This run uses the IHP SG13G2 PDK with a modified .lib file. The gates' delay, capacitance and power values were changed, so the results differ from those of the original IHP SG13G2. The other PDK files (.lef, .gds, wire RC) are unchanged.

$ cat src/rtl/x_convergence_check_pkg.sv
// rtl/x_convergence_check_pkg.sv - shared types, defaults and helpers for the convergence check
// Holds the FSM state encoding, default parameter values, the saturation
// constant for the default element width and the element slice helper.
package x_convergence_check_pkg;

    typedef enum logic [1:0] {
        ST_IDLE   = 2'd0,
        ST_SCAN   = 2'd1,
        ST_DECIDE = 2'd2
    } state_t;

    localparam int DEF_NUMBER_OF_EQUATIONS = 9;
    localparam int DEF_ELEMENT_WIDTH       = 32;
    localparam int DEF_STABLE_ITERATIONS   = 2;
    localparam int DEF_COUNTER_WIDTH       = 16;

    // Saturation value of an element-wide unsigned magnitude.
    localparam logic [DEF_ELEMENT_WIDTH-1:0] ELEMENT_ALL_ONES = '1;

    // Bit offset of element `index` inside a packed vector of `width`-bit elements.
    function automatic int element_lsb(input int index, input int width);
        return index * width;
    endfunction

endpackage

$ cat src/rtl/x_convergence_check_if.sv
// rtl/x_convergence_check_if.sv - signal bundle between the iteration datapath and the convergence check
// master: drives start/x_new/x_prev/tolerance, observes results.
// slave:  the check itself; drives busy, done, write-back strobe/data and results.
interface x_convergence_check_if #(
    parameter int number_of_equations_per_cluster = 9,
    parameter int element_width                   = 32,
    parameter int counter_width                   = 16
);
    localparam int VEC_W = number_of_equations_per_cluster * element_width;

    logic                     start;
    logic [VEC_W-1:0]         x_new;
    logic [VEC_W-1:0]         x_prev;
    logic [element_width-1:0] tolerance;
    logic                     busy;
    logic                     prev_write_enable;
    logic [VEC_W-1:0]         prev_write_data;
    logic                     done;
    logic                     converged;
    logic [element_width-1:0] max_diff;
    logic [counter_width-1:0] iteration_count;

    modport master (
        output start, x_new, x_prev, tolerance,
        input  busy, prev_write_enable, prev_write_data, done, converged, max_diff, iteration_count
    );

    modport slave (
        input  start, x_new, x_prev, tolerance,
        output busy, prev_write_enable, prev_write_data, done, converged, max_diff, iteration_count
    );

endinterface

$ cat src/rtl/x_convergence_check_abs_diff_sat.sv
// rtl/x_convergence_check_abs_diff_sat.sv - combinational saturated |a - b| of two signed elements
// Ports: a, b (signed two's complement, element_width bits) in;
//        abs_diff (unsigned, element_width bits) out.
module abs_diff_sat #(
    parameter int element_width = 32
) (
    input  logic [element_width-1:0] a,
    input  logic [element_width-1:0] b,
    output logic [element_width-1:0] abs_diff
);

    logic signed [element_width:0] diff;
    logic        [element_width:0] mag;

    // One extra bit keeps the subtraction exact for any pair of inputs.
    assign diff     = $signed({a[element_width-1], a}) - $signed({b[element_width-1], b});
    assign mag      = diff[element_width] ? -diff : diff;
    assign abs_diff = mag[element_width] ? '1 : mag[element_width-1:0];

endmodule

$ cat src/rtl/x_convergence_check.sv
// rtl/x_convergence_check.sv - max |x_new - x_prev| scan, tolerance decision and xKold_prev write-back
// Ports: clk, reset (sync, active-high); bus (slave modport) carrying
//        start/x_new/x_prev/tolerance in and busy/done/prev_write_enable/
//        prev_write_data/converged/max_diff/iteration_count out.
module x_convergence_check
    import x_convergence_check_pkg::*;
#(
    parameter int number_of_equations_per_cluster = DEF_NUMBER_OF_EQUATIONS,
    parameter int element_width                   = DEF_ELEMENT_WIDTH,
    parameter int stable_iterations               = DEF_STABLE_ITERATIONS,
    parameter int counter_width                   = DEF_COUNTER_WIDTH
) (
    input logic                  clk,
    input logic                  reset,
    x_convergence_check_if.slave bus
);

    localparam int N     = number_of_equations_per_cluster;
    localparam int W     = element_width;
    localparam int VEC_W = N * W;
    localparam int IDX_W = (N > 1) ? $clog2(N) : 1;
    localparam int SW    = $clog2(stable_iterations + 1);

    state_t           state, state_next;
    logic [IDX_W-1:0] idx;
    logic [VEC_W-1:0] new_snap;
    logic [VEC_W-1:0] prev_snap;
    logic [W-1:0]     tol_q;
    logic [W-1:0]     run_max;
    logic [W-1:0]     max_diff_q;
    logic [SW-1:0]    stable_cnt;
    logic             converged_q;
    logic [counter_width-1:0] iter_q;

    logic [W-1:0]     elem_new, elem_prev, elem_abs, final_max;
    logic [SW-1:0]    stable_next;
    logic             last_elem;
    int               elem_base;

    always_comb begin
        elem_base = element_lsb(int'(idx), W);
        elem_new  = new_snap[elem_base +: W];
        elem_prev = prev_snap[elem_base +: W];
    end

    abs_diff_sat #(.element_width(W)) u_abs_diff_sat (
        .a        (elem_new),
        .b        (elem_prev),
        .abs_diff (elem_abs)
    );

    // final_max already folds in the element being scanned this cycle, so the
    // last SCAN edge can publish results that are visible during DECIDE.
    assign last_elem = (idx == IDX_W'(N - 1));
    assign final_max = (elem_abs > run_max) ? elem_abs : run_max;

    always_comb begin
        stable_next = '0;
        if (final_max <= tol_q) begin
            stable_next = (stable_cnt >= SW'(stable_iterations)) ? stable_cnt : stable_cnt + SW'(1);
        end
    end

    always_ff @(posedge clk) begin
        if (reset) begin
            state <= ST_IDLE;
        end else begin
            state <= state_next;
        end
    end

    always_comb begin
        state_next = state;
        case (state)
            ST_IDLE:   if (bus.start) state_next = ST_SCAN;
            ST_SCAN:   if (last_elem) state_next = ST_DECIDE;
            ST_DECIDE: state_next = ST_IDLE;
            default:   state_next = ST_IDLE;
        endcase
    end

    always_ff @(posedge clk) begin
        if (reset) begin
            idx         <= '0;
            new_snap    <= '0;
            prev_snap   <= '0;
            tol_q       <= '0;
            run_max     <= '0;
            max_diff_q  <= '0;
            stable_cnt  <= '0;
            converged_q <= 1'b0;
            iter_q      <= '0;
        end else begin
            case (state)
                ST_IDLE: begin
                    if (bus.start) begin
                        new_snap  <= bus.x_new;
                        prev_snap <= bus.x_prev;
                        tol_q     <= bus.tolerance;
                        run_max   <= '0;
                        idx       <= '0;
                    end
                end
                ST_SCAN: begin
                    run_max <= final_max;
                    idx     <= idx + IDX_W'(1);
                    if (last_elem) begin
                        max_diff_q  <= final_max;
                        stable_cnt  <= stable_next;
                        converged_q <= (stable_next >= SW'(stable_iterations));
                        if (iter_q != '1) iter_q <= iter_q + counter_width'(1);
                    end
                end
                default: ;
            endcase
        end
    end

    assign bus.busy              = (state != ST_IDLE);
    assign bus.done              = (state == ST_DECIDE);
    assign bus.prev_write_enable = (state == ST_DECIDE);
    assign bus.prev_write_data   = new_snap;
    assign bus.converged         = converged_q;
    assign bus.max_diff          = max_diff_q;
    assign bus.iteration_count   = iter_q;

endmodule

$ cat src/flat_wrapper.sv
// flat-port wrapper written by rule: the top's interface ports become plain ports
module x_convergence_check_flat import x_convergence_check_pkg::*;
#(
    parameter int number_of_equations_per_cluster = DEF_NUMBER_OF_EQUATIONS,
    parameter int element_width                   = DEF_ELEMENT_WIDTH,
    parameter int stable_iterations               = DEF_STABLE_ITERATIONS,
    parameter int counter_width                   = DEF_COUNTER_WIDTH
)
  (clk, reset, bus_start, bus_x_new, bus_x_prev, bus_tolerance, bus_busy, bus_prev_write_enable, bus_prev_write_data, bus_done, bus_converged, bus_max_diff, bus_iteration_count);
  x_convergence_check_if #(.number_of_equations_per_cluster(number_of_equations_per_cluster), .element_width(element_width), .counter_width(counter_width)) bus_i ();
  input logic clk;
  input logic reset;
  input wire logic [$bits(bus_i.start)-1:0] bus_start;
  input wire logic [$bits(bus_i.x_new)-1:0] bus_x_new;
  input wire logic [$bits(bus_i.x_prev)-1:0] bus_x_prev;
  input wire logic [$bits(bus_i.tolerance)-1:0] bus_tolerance;
  output wire logic [$bits(bus_i.busy)-1:0] bus_busy;
  output wire logic [$bits(bus_i.prev_write_enable)-1:0] bus_prev_write_enable;
  output wire logic [$bits(bus_i.prev_write_data)-1:0] bus_prev_write_data;
  output wire logic [$bits(bus_i.done)-1:0] bus_done;
  output wire logic [$bits(bus_i.converged)-1:0] bus_converged;
  output wire logic [$bits(bus_i.max_diff)-1:0] bus_max_diff;
  output wire logic [$bits(bus_i.iteration_count)-1:0] bus_iteration_count;
  assign bus_i.start = bus_start;
  assign bus_i.x_new = bus_x_new;
  assign bus_i.x_prev = bus_x_prev;
  assign bus_i.tolerance = bus_tolerance;
  assign bus_busy = bus_i.busy;
  assign bus_prev_write_enable = bus_i.prev_write_enable;
  assign bus_prev_write_data = bus_i.prev_write_data;
  assign bus_done = bus_i.done;
  assign bus_converged = bus_i.converged;
  assign bus_max_diff = bus_i.max_diff;
  assign bus_iteration_count = bus_i.iteration_count;
  x_convergence_check #(.number_of_equations_per_cluster(number_of_equations_per_cluster), .element_width(element_width), .stable_iterations(stable_iterations), .counter_width(counter_width)) u_core (.clk(clk), .reset(reset), .bus(bus_i));
endmodule
$ cat config.mk
export PLATFORM = ihp-sg13g2
export DESIGN_NAME = x_convergence_check_flat
export DESIGN_NICKNAME = d
export VERILOG_FILES = /design/src/rtl/x_convergence_check_pkg.sv /design/src/rtl/x_convergence_check_if.sv /design/src/rtl/x_convergence_check_abs_diff_sat.sv /design/src/rtl/x_convergence_check.sv /design/src/flat_wrapper.sv
export SDC_FILE = /design/constraint.sdc
export NUM_CORES = 2
export LEC_CHECK = 0
export ABC_CLOCK_PERIOD_IN_PS = 7200
export BUFFER_PORTS_ARGS = -buffer_cell sg13g2_buf_2
export CAP_MARGIN = 20
export CORE_UTILIZATION = 50
export DETAILED_ROUTE_END_ITERATION = 8
export GPL_TIMING_DRIVEN = 1
export LIB_FILES = /design/modified/sg13g2_stdcell_typ_1p20V_25C.lib
export PLACE_DENSITY_LB_ADDON = 0.1
export SLEW_MARGIN = 20
export SYNTH_ARGS = -nofsm -noshare
export SYNTH_HDL_FRONTEND = slang
export SYNTH_SLANG_ARGS = --single-unit
$ cat constraint.sdc
create_clock -name clk -period 7.2 [get_ports clk]
set_input_delay 0.36 -clock clk [delete_from_list [all_inputs] [get_ports clk]]
set_output_delay 0.36 -clock clk [all_outputs]
set_load 0.005 [all_outputs]
$ cat ihp-sg13g2_excerpts/config.mk
# Some lines of ihp-sg13g2/config.mk
# The design's config.mk overrides what is set with ?=.
export DONT_USE_CELLS += \
sg13g2_lgcp_1 \
sg13g2_sighold \
sg13g2_slgcp_1 \
sg13g2_dfrbp_2
export MIN_ROUTING_LAYER    ?= Metal2
export MAX_ROUTING_LAYER    ?= Metal5
$ cat ihp-sg13g2_excerpts/tech.lef
# Some lines of ihp-sg13g2/lef/sg13g2_tech.lef
LAYER Metal2
  TYPE ROUTING ;
  DIRECTION VERTICAL ;
  PITCH 0.48 ;
  WIDTH 0.20 ;
END Metal2
LAYER Metal3
  TYPE ROUTING ;
  DIRECTION HORIZONTAL ;
  PITCH 0.42 ;
  WIDTH 0.20 ;
END Metal3
LAYER Metal4
  TYPE ROUTING ;
  DIRECTION VERTICAL ;
  PITCH 0.48 ;
  WIDTH 0.20 ;
END Metal4
LAYER Metal5
  TYPE ROUTING ;
  DIRECTION HORIZONTAL ;
  PITCH 0.42 ;
  WIDTH 0.20 ;
END Metal5
# Some lines of ihp-sg13g2/lef/sg13g2_stdcell.lef
SITE CoreSite
  CLASS CORE ;
  SIZE 0.48 BY 3.78 ;
END CoreSite
$ cat ihp-sg13g2_excerpts/setRC.tcl
# Some lines of ihp-sg13g2/setRC.tcl
# kohm/um and pF/um, for estimates until the routed wires are extracted.
set_layer_rc -layer Metal2 -resistance 2.53519E-03 -capacitance 1.69121E-04
set_layer_rc -layer Metal3 -resistance 1.54329E-03 -capacitance 1.82832E-04
set_layer_rc -layer Metal4 -resistance 6.31424E-04 -capacitance 1.66454E-04
set_layer_rc -layer Metal5 -resistance 6.84051E-04 -capacitance 8.57431E-05
set_wire_rc -signal -resistance 2.07259E-03 -capacitance 1.73072E-04
set_wire_rc -clock -resistance 2.48603E-03 -capacitance 1.44812E-04
$ cat ihp-sg13g2_excerpts/modified/cells.lib
/* modified .lib (not the original values) */
/* Excerpt of the modified library that the flow read. It holds, for a selection of cell families,
   the type with the most instances after synthesis. It also covers part of the worst setup path
   after layout. Some of that path's arcs have their delay table, with only the index points near
   the path's slews and loads. Of an arc's conditions, only those that set its delay on the path are
   kept. Further tables are examples, with their first few index points only. Other cells,
   attributes and tables are omitted. */
/* /design/modified/sg13g2_stdcell_typ_1p20V_25C.lib (modified) */
library (sg13g2_stdcell_typ_1p20V_25C) {
  delay_model : table_lookup;
  capacitive_load_unit (1,pf);
  leakage_power_unit : "1pW";
  time_unit : "1ns";
  voltage_unit : "1V";
  input_threshold_pct_fall : 50;
  input_threshold_pct_rise : 50;
  nom_voltage : 1.2;
  output_threshold_pct_fall : 50;
  output_threshold_pct_rise : 50;
  slew_lower_threshold_pct_fall : 20;
  slew_lower_threshold_pct_rise : 20;
  slew_upper_threshold_pct_fall : 80;
  slew_upper_threshold_pct_rise : 80;
  power_lut_template (POWER_7x7ds1) {
    variable_1 : input_transition_time;
    variable_2 : total_output_net_capacitance;
  }
  lu_table_template (TIMING_DELAY_7x7ds1) {
    variable_1 : input_net_transition;
    variable_2 : total_output_net_capacitance;
  }
  power_lut_template (passive_POWER_7x1ds1) {
    variable_1 : input_transition_time;
  }
  cell (sg13g2_a21oi_1) {
    area : 9.072;
    cell_leakage_power : 123.635;
    pin (Y) {
      direction : "output";
      function : "!((A1*A2)+B1)";
      internal_power () {
        related_pin : "B1";
        rise_power (POWER_7x7ds1) {
          index_1 ("0.0186, 0.0966, 0.174");
          index_2 ("0.001, 0.0234, 0.039");
          values ( \
            "0.00145515, 0.00174549, 0.00171871", \
            "0.00141658, 0.00158401, 0.00161517", \
            "0.00151651, 0.00153434, 0.00157295" \
          );
        }
      }
    }
    pin (A1) {
      direction : "input";
      capacitance : 0.00289336;
      rise_capacitance : 0.00286648;
      fall_capacitance : 0.00292024;
    }
    pin (A2) {
      direction : "input";
      capacitance : 0.00292751;
      rise_capacitance : 0.00297199;
      fall_capacitance : 0.00288303;
    }
    pin (B1) {
      direction : "input";
      capacitance : 0.00276316;
      rise_capacitance : 0.00283085;
      fall_capacitance : 0.00269548;
    }
  }
  cell (sg13g2_a221oi_1) {
    area : 14.5152;
    pin (Y) {
      direction : "output";
      function : "!((A1*A2)+(B1*B2)+C1)";
      timing () {
        related_pin : "B1";
        timing_sense : negative_unate;
        timing_type : combinational;
        when : "(A1 * !A2 * B2 * !C1)";
        cell_rise (TIMING_DELAY_7x7ds1) {
          index_1 ("0.0186, 0.0966");
          index_2 ("0.001, 0.0234, 0.039");
          values ( \
            "0.110705, 0.343629, 0.503193", \
            "0.141642, 0.378102, 0.538358" \
          );
        }
      }
    }
    pin (A1) {
      direction : "input";
      capacitance : 0.00284789;
      rise_capacitance : 0.0028236;
      fall_capacitance : 0.00287218;
    }
    pin (A2) {
      direction : "input";
      capacitance : 0.00288237;
      rise_capacitance : 0.00292873;
      fall_capacitance : 0.00283602;
    }
    pin (B1) {
      direction : "input";
      capacitance : 0.00280755;
      rise_capacitance : 0.00279956;
      fall_capacitance : 0.00281554;
    }
    pin (B2) {
      direction : "input";
      capacitance : 0.00289977;
      rise_capacitance : 0.00296184;
      fall_capacitance : 0.0028377;
    }
    pin (C1) {
      direction : "input";
      capacitance : 0.00274166;
      rise_capacitance : 0.00281604;
      fall_capacitance : 0.00266729;
    }
  }
  cell (sg13g2_and2_1) {
    area : 9.072;
    cell_leakage_power : 145.867;
    pin (X) {
      direction : "output";
      function : "(A*B)";
    }
    pin (A) {
      direction : "input";
      capacitance : 0.00183064;
      rise_capacitance : 0.00183195;
      fall_capacitance : 0.00182933;
    }
    pin (B) {
      direction : "input";
      capacitance : 0.00182601;
      rise_capacitance : 0.00186444;
      fall_capacitance : 0.00178757;
    }
  }
  cell (sg13g2_and3_1) {
    area : 12.7008;
    pin (X) {
      direction : "output";
      function : "(A*B*C)";
      timing () {
        related_pin : "C";
        timing_sense : positive_unate;
        timing_type : combinational;
        cell_fall (TIMING_DELAY_7x7ds1) {
          index_1 ("0.0186, 0.0966, 0.174");
          index_2 ("0.001, 0.0234");
          values ( \
            "0.117512, 0.217274", \
            "0.182917, 0.2839", \
            "0.227242, 0.330562" \
          );
        }
      }
    }
    pin (A) {
      direction : "input";
      capacitance : 0.00182572;
      rise_capacitance : 0.00182059;
      fall_capacitance : 0.00183084;
    }
    pin (B) {
      direction : "input";
      capacitance : 0.00181038;
      rise_capacitance : 0.0018407;
      fall_capacitance : 0.00178005;
    }
    pin (C) {
      direction : "input";
      capacitance : 0.00181619;
      rise_capacitance : 0.00185516;
      fall_capacitance : 0.00177721;
    }
  }
  cell (sg13g2_buf_1) {
    area : 7.2576;
    cell_leakage_power : 58.468;
    pin (X) {
      direction : "output";
      function : "A";
    }
    pin (A) {
      direction : "input";
      capacitance : 0.00210495;
      rise_capacitance : 0.00213224;
      fall_capacitance : 0.00207767;
    }
  }
  cell (sg13g2_buf_2) {
    area : 9.072;
    pin (X) {
      direction : "output";
      function : "A";
      timing () {
        related_pin : "A";
        timing_sense : positive_unate;
        timing_type : combinational;
        cell_rise (TIMING_DELAY_7x7ds1) {
          index_1 ("0.0186, 0.0966, 0.174");
          index_2 ("0.001, 0.0468, 0.078");
          values ( \
            "0.0605538, 0.136298, 0.183564", \
            "0.100989, 0.177901, 0.225115", \
            "0.127152, 0.205663, 0.25295" \
          );
        }
      }
    }
    pin (A) {
      direction : "input";
      capacitance : 0.00243591;
      rise_capacitance : 0.00247659;
      fall_capacitance : 0.00239523;
    }
  }
  cell (sg13g2_dfrbpq_1) {
    area : 48.9888;
    cell_leakage_power : 454.359;
    pin (Q) {
      direction : "output";
      function : "IQ";
    }
    pin (CLK) {
      direction : "input";
      capacitance : 0.00229883;
      rise_capacitance : 0.00246456;
      fall_capacitance : 0.00210549;
      internal_power () {
        rise_power (passive_POWER_7x1ds1) {
          index_1 ("0.0186, 0.0966");
          values ( \
            "0.00961072, 0.00927463" \
          );
        }
      }
    }
    pin (D) {
      direction : "input";
      capacitance : 0.00117828;
      rise_capacitance : 0.00116991;
      fall_capacitance : 0.00118667;
    }
    pin (RESET_B) {
      direction : "input";
      capacitance : 0.00422193;
      rise_capacitance : 0.00423017;
      fall_capacitance : 0.00421506;
    }
    ff (IQ,IQN) {
      clear : "RESET_B'";
      clocked_on : "CLK";
      next_state : "D";
    }
  }
  cell (sg13g2_dfrbpq_2) {
    area : 50.8032;
    pin (Q) {
      direction : "output";
      function : "IQ";
      timing () {
        related_pin : "CLK";
        timing_sense : non_unate;
        timing_type : rising_edge;
        cell_rise (TIMING_DELAY_7x7ds1) {
          index_1 ("0.0186, 0.0966");
          index_2 ("0.001, 0.0468");
          values ( \
            "0.185902, 0.265562", \
            "0.227581, 0.307231" \
          );
        }
      }
    }
    pin (CLK) {
      direction : "input";
      capacitance : 0.00230662;
      rise_capacitance : 0.00247263;
      fall_capacitance : 0.00211294;
    }
    pin (D) {
      direction : "input";
      capacitance : 0.00118132;
      rise_capacitance : 0.00117306;
      fall_capacitance : 0.00118959;
    }
    pin (RESET_B) {
      direction : "input";
      capacitance : 0.0042585;
      rise_capacitance : 0.0042671;
      fall_capacitance : 0.00425133;
    }
    ff (IQ,IQN) {
      clear : "RESET_B'";
      clocked_on : "CLK";
      next_state : "D";
    }
  }
  cell (sg13g2_inv_1) {
    area : 5.4432;
    cell_leakage_power : 70.5636;
    pin (Y) {
      direction : "output";
      function : "!(A)";
      timing () {
        related_pin : "A";
        timing_sense : negative_unate;
        timing_type : combinational;
        cell_rise (TIMING_DELAY_7x7ds1) {
          index_1 ("0.0186, 0.0966");
          index_2 ("0.001, 0.0234, 0.039");
          values ( \
            "0.0366052, 0.151116, 0.228084", \
            "0.0709035, 0.226735, 0.306769" \
          );
        }
      }
    }
    pin (A) {
      direction : "input";
      capacitance : 0.00275275;
      rise_capacitance : 0.00280243;
      fall_capacitance : 0.00270308;
    }
  }
  cell (sg13g2_mux4_1) {
    area : 38.1024;
    cell_leakage_power : 320.833;
    pin (X) {
      direction : "output";
      function : "(A0*(!S0*!S1))+(A1*(S0*!S1))+(A2*(!S0*S1))+(A3*(S0*S1))";
      timing () {
        related_pin : "S0";
        timing_sense : negative_unate;
        timing_type : combinational;
        when : "(A2 * !A3 * S1)";
        cell_fall (TIMING_DELAY_7x7ds1) {
          index_1 ("0.0186, 0.0966, 0.174");
          index_2 ("0.001, 0.0234");
          values ( \
            "0.233802, 0.330935", \
            "0.281314, 0.378277", \
            "0.311622, 0.40848" \
          );
        }
      }
    }
    pin (A0) {
      direction : "input";
      capacitance : 0.00228157;
      rise_capacitance : 0.00231722;
      fall_capacitance : 0.00224591;
    }
    pin (A1) {
      direction : "input";
      capacitance : 0.00226299;
      rise_capacitance : 0.00229645;
      fall_capacitance : 0.00222953;
    }
    pin (A2) {
      direction : "input";
      capacitance : 0.00228046;
      rise_capacitance : 0.0023147;
      fall_capacitance : 0.00224623;
    }
    pin (A3) {
      direction : "input";
      capacitance : 0.0023311;
      rise_capacitance : 0.00236438;
      fall_capacitance : 0.00229782;
    }
    pin (S0) {
      direction : "input";
      capacitance : 0.006764;
      rise_capacitance : 0.00806114;
      fall_capacitance : 0.00546686;
    }
    pin (S1) {
      direction : "input";
      capacitance : 0.0041148;
      rise_capacitance : 0.00416011;
      fall_capacitance : 0.0040695;
    }
  }
  cell (sg13g2_nand2_1) {
    area : 7.2576;
    cell_leakage_power : 70.6837;
    pin (Y) {
      direction : "output";
      function : "!(A*B)";
      internal_power () {
        related_pin : "B";
        rise_power (POWER_7x7ds1) {
          index_1 ("0.0186, 0.0966, 0.174");
          index_2 ("0.001, 0.0234, 0.039");
          values ( \
            "0.00126598, 0.00136173, 0.00134571", \
            "0.00116697, 0.00127338, 0.00127676", \
            "0.00124248, 0.00123336, 0.00125745" \
          );
        }
      }
    }
    pin (A) {
      direction : "input";
      capacitance : 0.00210673;
      rise_capacitance : 0.00213718;
      fall_capacitance : 0.00207628;
    }
    pin (B) {
      direction : "input";
      capacitance : 0.00217403;
      rise_capacitance : 0.0022601;
      fall_capacitance : 0.00208795;
    }
  }
  cell (sg13g2_nand4_1) {
    area : 10.8864;
    pin (Y) {
      direction : "output";
      function : "!(A*B*C*D)";
      timing () {
        related_pin : "D";
        timing_sense : negative_unate;
        timing_type : combinational;
        cell_fall (TIMING_DELAY_7x7ds1) {
          index_1 ("0.174, 0.3294, 0.6408");
          index_2 ("0.001, 0.0234");
          values ( \
            "0.16192, 0.401198", \
            "0.195187, 0.453139", \
            "0.240172, 0.540643" \
          );
        }
      }
    }
    pin (A) {
      direction : "input";
      capacitance : 0.00209585;
      rise_capacitance : 0.0021188;
      fall_capacitance : 0.00207289;
    }
    pin (B) {
      direction : "input";
      capacitance : 0.00219755;
      rise_capacitance : 0.0022681;
      fall_capacitance : 0.00212699;
    }
    pin (C) {
      direction : "input";
      capacitance : 0.00221122;
      rise_capacitance : 0.00229105;
      fall_capacitance : 0.0021314;
    }
    pin (D) {
      direction : "input";
      capacitance : 0.00218952;
      rise_capacitance : 0.00227853;
      fall_capacitance : 0.00210052;
    }
  }
  cell (sg13g2_nor2_1) {
    area : 7.2576;
    cell_leakage_power : 60.5342;
    pin (Y) {
      direction : "output";
      function : "!(A+B)";
    }
    pin (A) {
      direction : "input";
      capacitance : 0.00285824;
      rise_capacitance : 0.00283145;
      fall_capacitance : 0.00288503;
    }
    pin (B) {
      direction : "input";
      capacitance : 0.00274392;
      rise_capacitance : 0.0028132;
      fall_capacitance : 0.00267462;
    }
  }
  cell (sg13g2_nor3_2) {
    area : 16.3296;
    pin (Y) {
      direction : "output";
      function : "!(A+B+C)";
      timing () {
        related_pin : "A";
        timing_sense : negative_unate;
        timing_type : combinational;
        cell_rise (TIMING_DELAY_7x7ds1) {
          index_1 ("0.0186, 0.0966, 0.174");
          index_2 ("0.001, 0.0468, 0.078");
          values ( \
            "0.0844827, 0.332161, 0.498313", \
            "0.114817, 0.365264, 0.532018", \
            "0.132828, 0.391566, 0.558368" \
          );
        }
      }
    }
    pin (A) {
      direction : "input";
      capacitance : 0.00541411;
      rise_capacitance : 0.00535228;
      fall_capacitance : 0.00547594;
    }
    pin (B) {
      direction : "input";
      capacitance : 0.00540669;
      rise_capacitance : 0.00540514;
      fall_capacitance : 0.00540823;
    }
    pin (C) {
      direction : "input";
      capacitance : 0.00523754;
      rise_capacitance : 0.00539856;
      fall_capacitance : 0.00507651;
    }
  }
  cell (sg13g2_o21ai_1) {
    area : 9.072;
    cell_leakage_power : 70.9184;
    pin (Y) {
      direction : "output";
      function : "!((A1+A2)*B1)";
      timing () {
        related_pin : "A2";
        timing_sense : negative_unate;
        timing_type : combinational;
        cell_fall (TIMING_DELAY_7x7ds1) {
          index_1 ("0.0186, 0.0966, 0.174");
          index_2 ("0.001, 0.0234");
          values ( \
            "0.0397156, 0.13501", \
            "0.0631913, 0.170428", \
            "0.076024, 0.199629" \
          );
        }
      }
    }
    pin (A1) {
      direction : "input";
      capacitance : 0.00360756;
      rise_capacitance : 0.00370667;
      fall_capacitance : 0.00350844;
    }
    pin (A2) {
      direction : "input";
      capacitance : 0.00357444;
      rise_capacitance : 0.00377447;
      fall_capacitance : 0.00337442;
    }
    pin (B1) {
      direction : "input";
      capacitance : 0.0034343;
      rise_capacitance : 0.00353059;
      fall_capacitance : 0.00333801;
    }
  }
  cell (sg13g2_or2_1) {
    area : 9.072;
    cell_leakage_power : 101.108;
    pin (X) {
      direction : "output";
      function : "(A+B)";
    }
    pin (A) {
      direction : "input";
      capacitance : 0.0017775;
      rise_capacitance : 0.0017707;
      fall_capacitance : 0.0017843;
    }
    pin (B) {
      direction : "input";
      capacitance : 0.00165393;
      rise_capacitance : 0.00169125;
      fall_capacitance : 0.00161659;
    }
  }
  cell (sg13g2_or3_1) {
    area : 12.7008;
    pin (X) {
      direction : "output";
      function : "(A+B+C)";
      timing () {
        related_pin : "A";
        timing_sense : positive_unate;
        timing_type : combinational;
        cell_fall (TIMING_DELAY_7x7ds1) {
          index_1 ("0.0186, 0.0966, 0.174");
          index_2 ("0.001, 0.0234");
          values ( \
            "0.203436, 0.318101", \
            "0.244759, 0.35966", \
            "0.273605, 0.390317" \
          );
        }
      }
    }
    pin (A) {
      direction : "input";
      capacitance : 0.00186785;
      rise_capacitance : 0.00187546;
      fall_capacitance : 0.00186024;
    }
    pin (B) {
      direction : "input";
      capacitance : 0.00181989;
      rise_capacitance : 0.00184635;
      fall_capacitance : 0.00179343;
    }
    pin (C) {
      direction : "input";
      capacitance : 0.00173022;
      rise_capacitance : 0.00179956;
      fall_capacitance : 0.00166088;
    }
  }
  cell (sg13g2_tiehi) {
    area : 7.2576;
    cell_leakage_power : 45.8722;
    pin (L_HI) {
      direction : "output";
      function : "1";
    }
  }
  cell (sg13g2_xnor2_1) {
    area : 14.5152;
    cell_leakage_power : 138.285;
    pin (Y) {
      direction : "output";
      function : "!(A^B)";
      timing () {
        related_pin : "A";
        timing_sense : non_unate;
        timing_type : combinational;
        cell_rise (TIMING_DELAY_7x7ds1) {
          index_1 ("0.0186, 0.0966, 0.174");
          index_2 ("0.001, 0.0234");
          values ( \
            "0.0794183, 0.272166", \
            "0.119629, 0.319131", \
            "0.144609, 0.359696" \
          );
        }
      }
    }
    pin (A) {
      direction : "input";
      capacitance : 0.00483474;
      rise_capacitance : 0.00486328;
      fall_capacitance : 0.0048062;
    }
    pin (B) {
      direction : "input";
      capacitance : 0.00437595;
      rise_capacitance : 0.00439426;
      fall_capacitance : 0.00435763;
    }
  }
}
Results with the modified .lib:
# Yosys cells after proc, flatten, opt, wreduce, memory -nomap -nowiden
# Index checks and enable logic that the tools add are counted.
# op_classes
muxes	12
n_reduce_logical	8
shifts	2
n_eq_ne	6
n_mul	0
n_lt_le_gt_ge	4
bitwise_logic	0
addsub	5
div_mod_pow	0
# ops
cell	count
$shiftx 288x10->32	2
$mux 32	3
$pmux 32 s2	1
$mux 33	1
$neg 33->33	1
$sub 32x32->33	1
$gt 32x32->1	1
$le 32x32->1	1
$add 16x1->16 const B	1
$ne 16x16->1 const B	1
$mux 2	4
$pmux 4 s2	1
$reduce_and 2->1	4
$add 4x1->4 const B	1
$eq 4x4->1 const B	1
$ge 2x2->1 const B	2
$mux 4	1
$pmux 2 s2	1
$reduce_bool 2->1	2
$reduce_and 3->1	1
$add 2x1->2 const B	1
$eq 2x1->1 const B	1
$eq 2x2->1 const B	1
$logic_not 2->1	1
other kinds (2)	2
# word_totals
memories	0
latch_bits	0
wordCells	47
mem_bits_ro	0
register_bits	697
ram_bits	0
in_bits	611

# Logic depth before layout (Yosys ltp)
# depth
ltp_word	10
depth_mapped	46
ltp_nobuf	26

# Modules after synthesis
# From an unflattened synthesis, not the netlist that was laid out.
# hier_totals
cells_unflattened	4602
area_unflattened_um2	71630.5
# by_module_without_submodules
mod	cells_per_inst	area_per_inst_um2	seq_area_each_um2	instances
x_convergence_check	4090	66448.9	34096.2	1
abs_diff_sat	512	5181.7	0.0	1

# Least setup slack after synthesis
# Ideal clock, no wire load.
# synth_timing
kind	reg2reg
start	reg u_core.idx[0]
end	reg u_core.stable_cnt[0]
path_stages_with_launch	43
arrival_time_ns	6.287
setup_slack_ns	0.779
path_cell_list	dfrbpq_1 buf_8 buf_16 mux4_1 nor2_1 or4_1 and2_1 buf_2 or2_1 buf_2 a21o_2 buf_8 a21o_2 buf_8 and4_1 buf_1 or4_1 buf_4 (+7 left out) mux2_1 and3_1 buf_1 or4_1 buf_2 nor3_2 or4_1 buf_8 nand2_2 buf_8 a221oi_1 and3_1 buf_2 and4_1 a221oi_1 a221oi_1 o21ai_1 and2_1
# synth_between
elab_chain_len	9
elab_cells_between_ends	12
cone_classes	2 x add/sub; 2 x order compare; 1 x eq/ne; 2 x shift; 4 x mux; 1 x reduce/logical
# synth_rtl
element	line	text
start: declaration	x_convergence_check.sv:25	logic [IDX_W-1:0] idx;
start signal: assignment	x_convergence_check.sv:106	idx <= idx + IDX_W'(1);
$shiftx 288x10->32, on equally long branches	x_convergence_check.sv:42, x_convergence_check.sv:43	
$sub 32x32->33	x_convergence_check_abs_diff_sat.sv:16	assign diff = $signed({a[element_width-1], a}) - $signed({b[element_width-1], b});
$neg 33->33	x_convergence_check_abs_diff_sat.sv:17	assign mag = diff[element_width] ? -diff : diff;
$mux 33	x_convergence_check_abs_diff_sat.sv:17	
$mux 32	x_convergence_check_abs_diff_sat.sv:18	assign abs_diff = mag[element_width] ? '1 : mag[element_width-1:0];
$gt 32x32->1	x_convergence_check.sv:55	assign final_max = (elem_abs > run_max) ? elem_abs : run_max;
$mux 32	x_convergence_check.sv:55	
$le 32x32->1	x_convergence_check.sv:59	if (final_max <= tol_q) begin
$mux 2	x_convergence_check.sv:59	
end signal: assignment	x_convergence_check.sv:109	stable_cnt <= stable_next;
end: declaration	x_convergence_check.sv:31	logic [SW-1:0] stable_cnt;
# Parallel ways exist; a longest one is shown, timed or not.
# A chain may end at the register's enable or synchronous reset.

# Worst setup path after layout
# Ends and elaborated chain as after synthesis.

# Cells and area after synthesis, for the excerpt's cell types
# synth_cells_by_type
lib_cell	count	area_um2
nand2_1	1396	10131.6
a21oi_1	752	6822.1
dfrbpq_1	696	34096.2
buf_1	413	2997.4
nor2_1	226	1640.2
mux4_1	124	4724.7
o21ai_1	119	1079.6
buf_2	89	807.4
inv_1	83	451.8
xnor2_1	72	1045.1
and2_1	63	571.5
a221oi_1	62	899.9
and3_1	53	673.1
nand4_1	47	511.7
or2_1	45	408.2
or3_1	18	228.6
nor3_2	7	114.3
tiehi	1	7.3
types not in the excerpt (27)	805	10746.2
all cells	5071	77957.0

# Worst setup path after layout, arc by arc
# With extracted wires. A load is pins plus wire; the timer also models wire resistance, so a delay can differ from the table's value at that load.
# layout_path_start
kind	reg2reg
launch_clk_at_ns	0.3711
# layout_arcs
lib_cell	arc	edges	wire_delay_in_ns	in_slew_ns	fanout	load_pF	arc_delay_ns
dfrbpq_2	CLK->Q	rise->rise	0.0000	0.0273	2	0.0205	0.2243
buf_8	A->X	rise->rise	0.0003	0.0597	8	0.1068	0.1249
buf_4	A->X	rise->rise	0.0038	0.0713	7	0.0672	0.1652
mux4_1	S0->X	rise->fall	0.0014	0.0888	1	0.0106	0.3182
a22oi_1	A2->Y	fall->rise	0.0002	0.0726	2	0.0207	0.2310
a221oi_1	A2->Y	rise->fall	0.0006	0.2371	2	0.0110	0.2103
buf_2	A->X	fall->fall	0.0001	0.1503	3	0.0133	0.1416
or3_1	A->X	fall->fall	0.0001	0.0396	4	0.0126	0.2737
nand2_1	B->Y	fall->rise	0.0001	0.1008	3	0.0128	0.1230
nand3_1	B->Y	rise->fall	0.0001	0.0969	1	0.0049	0.1339
nand4_1	C->Y	fall->rise	0.0000	0.0974	1	0.0039	0.0956
nand4_1	B->Y	rise->fall	0.0000	0.0667	2	0.0084	0.1879
(+10 left out)	n/a	n/a	n/a	n/a	n/a	n/a	n/a
buf_4	A->X	fall->fall	0.0000	0.0732	3	0.0238	0.1128
nor3_2	A->Y	fall->rise	0.0005	0.0361	3	0.0103	0.1417
or4_1	B->X	rise->rise	0.0001	0.1267	2	0.0117	0.2327
buf_2	A->X	rise->rise	0.0002	0.0907	2	0.0124	0.1170
and3_1	B->X	rise->rise	0.0000	0.0414	1	0.0052	0.2079
o21ai_1	A2->Y	rise->fall	0.0000	0.0800	1	0.0050	0.0769
and3_1	C->X	fall->fall	0.0001	0.0615	2	0.0077	0.1833
and4_1	B->X	fall->fall	0.0001	0.0603	1	0.0040	0.1645
a221oi_1	B1->Y	fall->rise	0.0000	0.0508	2	0.0175	0.2956
nand4_1	D->Y	rise->fall	0.0004	0.3186	1	0.0054	0.2432
o21ai_1	A1->Y	fall->rise	0.0000	0.1437	2	0.0068	0.1510
and2_1	A->X	rise->rise	0.0001	0.1100	1	0.0032	0.1855
# layout_capture
arrival_time_ns	7.1399
t_required_ns	7.4276
setup_slack_ns	0.2877

Results with the modified .lib:
==> results.py <==
metrics = {
    "logic_synthesis": {
        "avgSynthCellArea_um2": 15.4,
        "ys.flop_type": "dfrbpq_1",
        "netlist.area_leader.share": 0.437,
        "ys_seq_area_frac": 0.437,
        "synth.area.top_cells": "dfrbpq_1 (44%), nand2_1 (13%), a21oi_1 (8.8%)",
        "ys_types": 45,
        "synth-seq-cells": 696,
        "synthCells": 5071,
        "post-synth-top-area-cell": "dfrbpq_1",
        "syn_area_um2": 78000,
        "yosys_warnings": 1,
    },
    "cts": {
        "cts.sinks": 696,
        "postCtsHoldBufs": 0,
        "clockRootBuffer": "buf_16",
        "path_clk_slew_ns": 0.03,
        "clockBufferDepth": 3,
        "clock_latency_ns": 0.38,
        "numCtsBuffers": 104,
        "htreeDepth": 4,
        "tritoncts": "built",
    },
    "worst_setup_path": {
        "critPathCaptureType": "flip-flop",
        "worstPathArrival_ns": 7.14,
        "cpMaxStageDelayCell": "or4_1",
        "crit_fanout": 8,
        "slowest_delay_ns": 0.39,
        "crit_top_cell": "nand4_1",
        "cp.required_ns": 7.43,
        "startpoint_type": "flip-flop",
        "critPathKind": "flip-flop to flip-flop",
    },
    "floorplan": {
        "core_um2": 155000,
        "io_pins": 951,
        "rows": 104,
        "fp.dieW_um": 430,
        "start_util": 0.503,
        "n_tap_cell": 0,
        "fp.dieH_um": 430,
        "dieArea_um2": 185000,
    },
    "pwr": {
        "p_leak_uw": 3.22,
        "power_density_nw_per_um2": 107,
        "finalPower_uw": 10400,
        "ir_worst_vdd_mv": 6.27,
    },
    "sta": {
        "slew_headroom": 0.765,
        "period_share": 0.960,
        "drv_fanout": 1,
        "fin_ws_ns": 0.288,
        "report.final.hold_viol_count": 0,
        "setup-violations-final": 0,
        "max_freq_mhz": 145,
        "finalClockSkew_ns": 0.0217,
        "fin_setup_tns_ns": 0,
        "min_period_ns": 6.91,
        "finalMaxSlewViolations": 0,
        "worst_slew_pin_slew_ns": 0.589,
    },
    "placed_design": {
        "post-dp-hpwl_um": 211000,
        "io_buffers": 950,
        "pre_cts_slack_ns": -0.0673,
        "placed_cells": 6794,
        "gp_congestion": 0.668,
    },
    "finish": {
        "diodes": 0,
        "nets": 7607,
        "fillerInstances": 8244,
        "drive_above_1_share": 0.180,
        "postLayoutCoreUtil": 0.626,
        "syn2layout_area_growth_pct": 24.5,
        "stdcell_count": 7003,
    },
    "route": {
        "routed_wl_um": 247000,
        "antenna_left": 0,
        "wl_per_cell_um": 35.3,
        "drtPass1Iterations": 5,
        "first_iter_violations": 3123,
        "vias": 43300,
        "vias_per_cell": 6.18,
        "drc": 0,
    },
    "global_routing": {
        "grt_max_degree": 17,
        "grt_usage": 0.166,
        "overflow": 0,
        "grt_pass1_wl_um": 344000,
        "grt_pass1_vias": 42600,
        "antenna_found_initial": 1,
    },
    "run": {
        "cap_violations": 0,
    },
    "run_status": {
        "status": "finished, violations left",
        "violations": "fanout limit",
    },
    "hold_path": {
        "hold_path_class": "primary input to flip-flop",
    },
}
[worst max-delay path: cells and delay by family (launching register included)]
kind	cells	cell delay (ns)
AND/OR/NAND/NOR	19	4.18
AO/OA/AOI/OAI	6	1.11
buffers and inverters	7	0.92
multiplexers	1	0.32
flip-flops	1	0.22
[state kept, by name (all words and copies together) (netlist names)]
signal / flops
u_core.state: 2
u_core.bus.max_diff: 32
u_core.idx: 4
u_core.run_max: 32
u_core.stable_cnt: 1
u_core.bus.prev_write_data: 288
u_core.prev_snap: 288
u_core.bus.converged: 1
u_core.tol_q: 32
u_core.bus.iteration_count: 16
[final timing paths]
kind / from / cells past startpoint / to / slack, ns
setup / recovery: u_core.idx[0] / 33 / u_core.stable_cnt[0] / 0.29
hold / removal: bus_x_new[167] / 3 / u_core.bus.prev_write_data[167] / 0.18
hold reg to reg: u_core.prev_snap[50] / 2 / u_core.prev_snap[50] / 0.34
setup reg to reg: u_core.idx[0] / 33 / u_core.stable_cnt[0] / 0.29
[cells in the final DEF, fill, tap and decap left out, types with 11 or more instances in the layout]
| master | n |
|---|---|
| a21o_1 | 65 |
| a21oi_1 | 751 |
| a221oi_1 | 62 |
| a22oi_1 | 109 |
| and2_1 | 60 |
| and3_1 | 51 |
| and4_1 | 18 |
| buf_1 | 686 |
| buf_16 | 114 |
| buf_2 | 1018 |
| buf_4 | 12 |
| buf_8 | 25 |
| dfrbpq_1 | 693 |
| inv_1 | 82 |
| mux2_1 | 85 |
| mux2_2 | 16 |
| mux4_1 | 124 |
| nand2_1 | 1393 |
| nand2b_1 | 30 |
| nand3_1 | 96 |
| nand3b_1 | 15 |
| nand4_1 | 47 |
| nor2_1 | 223 |
| nor2b_1 | 31 |
| nor3_1 | 82 |
| nor3_2 | 11 |
| nor4_1 | 35 |
| nor4_2 | 11 |
| o21ai_1 | 119 |
| or2_1 | 44 |
| or3_1 | 18 |
| or4_1 | 23 |
| tiehi | 696 |
| xnor2_1 | 72 |
| xor2_1 | 33 |
[per-layer routing]
metal,global-route usage,wire (um)
Metal2,0.389,120000
Metal3,0.276,113000
Metal4,0.0111,13900
Metal5,0,232
[layout make-up]
class	count	area [um^2]	share of cell area
Multi-Input combinational cell	3670	37300	0.384
Sequential cell	696	34100	0.351
Clock buffer	113	5130	0.0528
Tie cell	696	5050	0.0520
Inverter	86	486	0.00501
Timing Repair Buffer	1742	15000	0.155
[synthesized netlist by cell type (3+ instances only)]
cell type  instances
and2_1            63
buf_16            12
nor2b_1           32
nor4_2             6
a21oi_2            9
inv_1             83
and3_1            53
nor3_2             7
a22oi_1          109
mux4_1           124
a221oi_1          62
nand3_1           96
nand2_1         1396
nand3b_1          15
xor2_1            33
and4_1            19
a21o_1            67
nor2_2             7
nand2_2            4
buf_1            413
nand4_1           47
dfrbpq_1         696
nor2_1           226
nor4_1            40
nor3_1            86
and3_2             3
buf_4             64
or3_1             18
xnor2_1           72
buf_2             89
a21oi_1          752
buf_8             40
mux2_1            99
nand2b_1          30
or4_1             23
o21ai_1          119
or2_1             45
[per-stage QoR]
step | area (um^2) | hold slack (ns)
final | 97100 | 0.175
after global routing | 97100 | 0.0528
after CTS | 96000 | 0.0460
after detailed placement | 90800 | 0.328
after global placement | 90800 | 0.326
after floorplan | 83000 | 0.312
[cell families after synthesis]
| logic type | Yosys count | synth area share |
|---|---|---|
| and+or+nand+nor | 2220 | 0.232 |
| AOI/OAI and AO/OA | 1120 | 0.141 |
| buffers and inverters | 704 | 0.0860 |
| DFF | 696 | 0.437 |
| muxes | 225 | 0.0842 |
| xor gates and xnor gates | 105 | 0.0196 |
| other | 1 | 0.0000931 |
[power breakdown]
part | total (uW) | internal (uW) | switching, uW
clock network | 2540 | 1410 | 1130
registers | 4960 | 4810 | 155
logic | 2860 | 994 | 1860
total | 10400 | 7210 | 3140
[timing repair]
action / CTS / global route
endpoints found under the setup margin: 2 / 22
hold endpoints to repair: 0 / 0
pin swaps: 2 / 92
setup buffers: 3 / 94
gates resized for setup: 2 / 94
(Power assumes the default switching activity.)
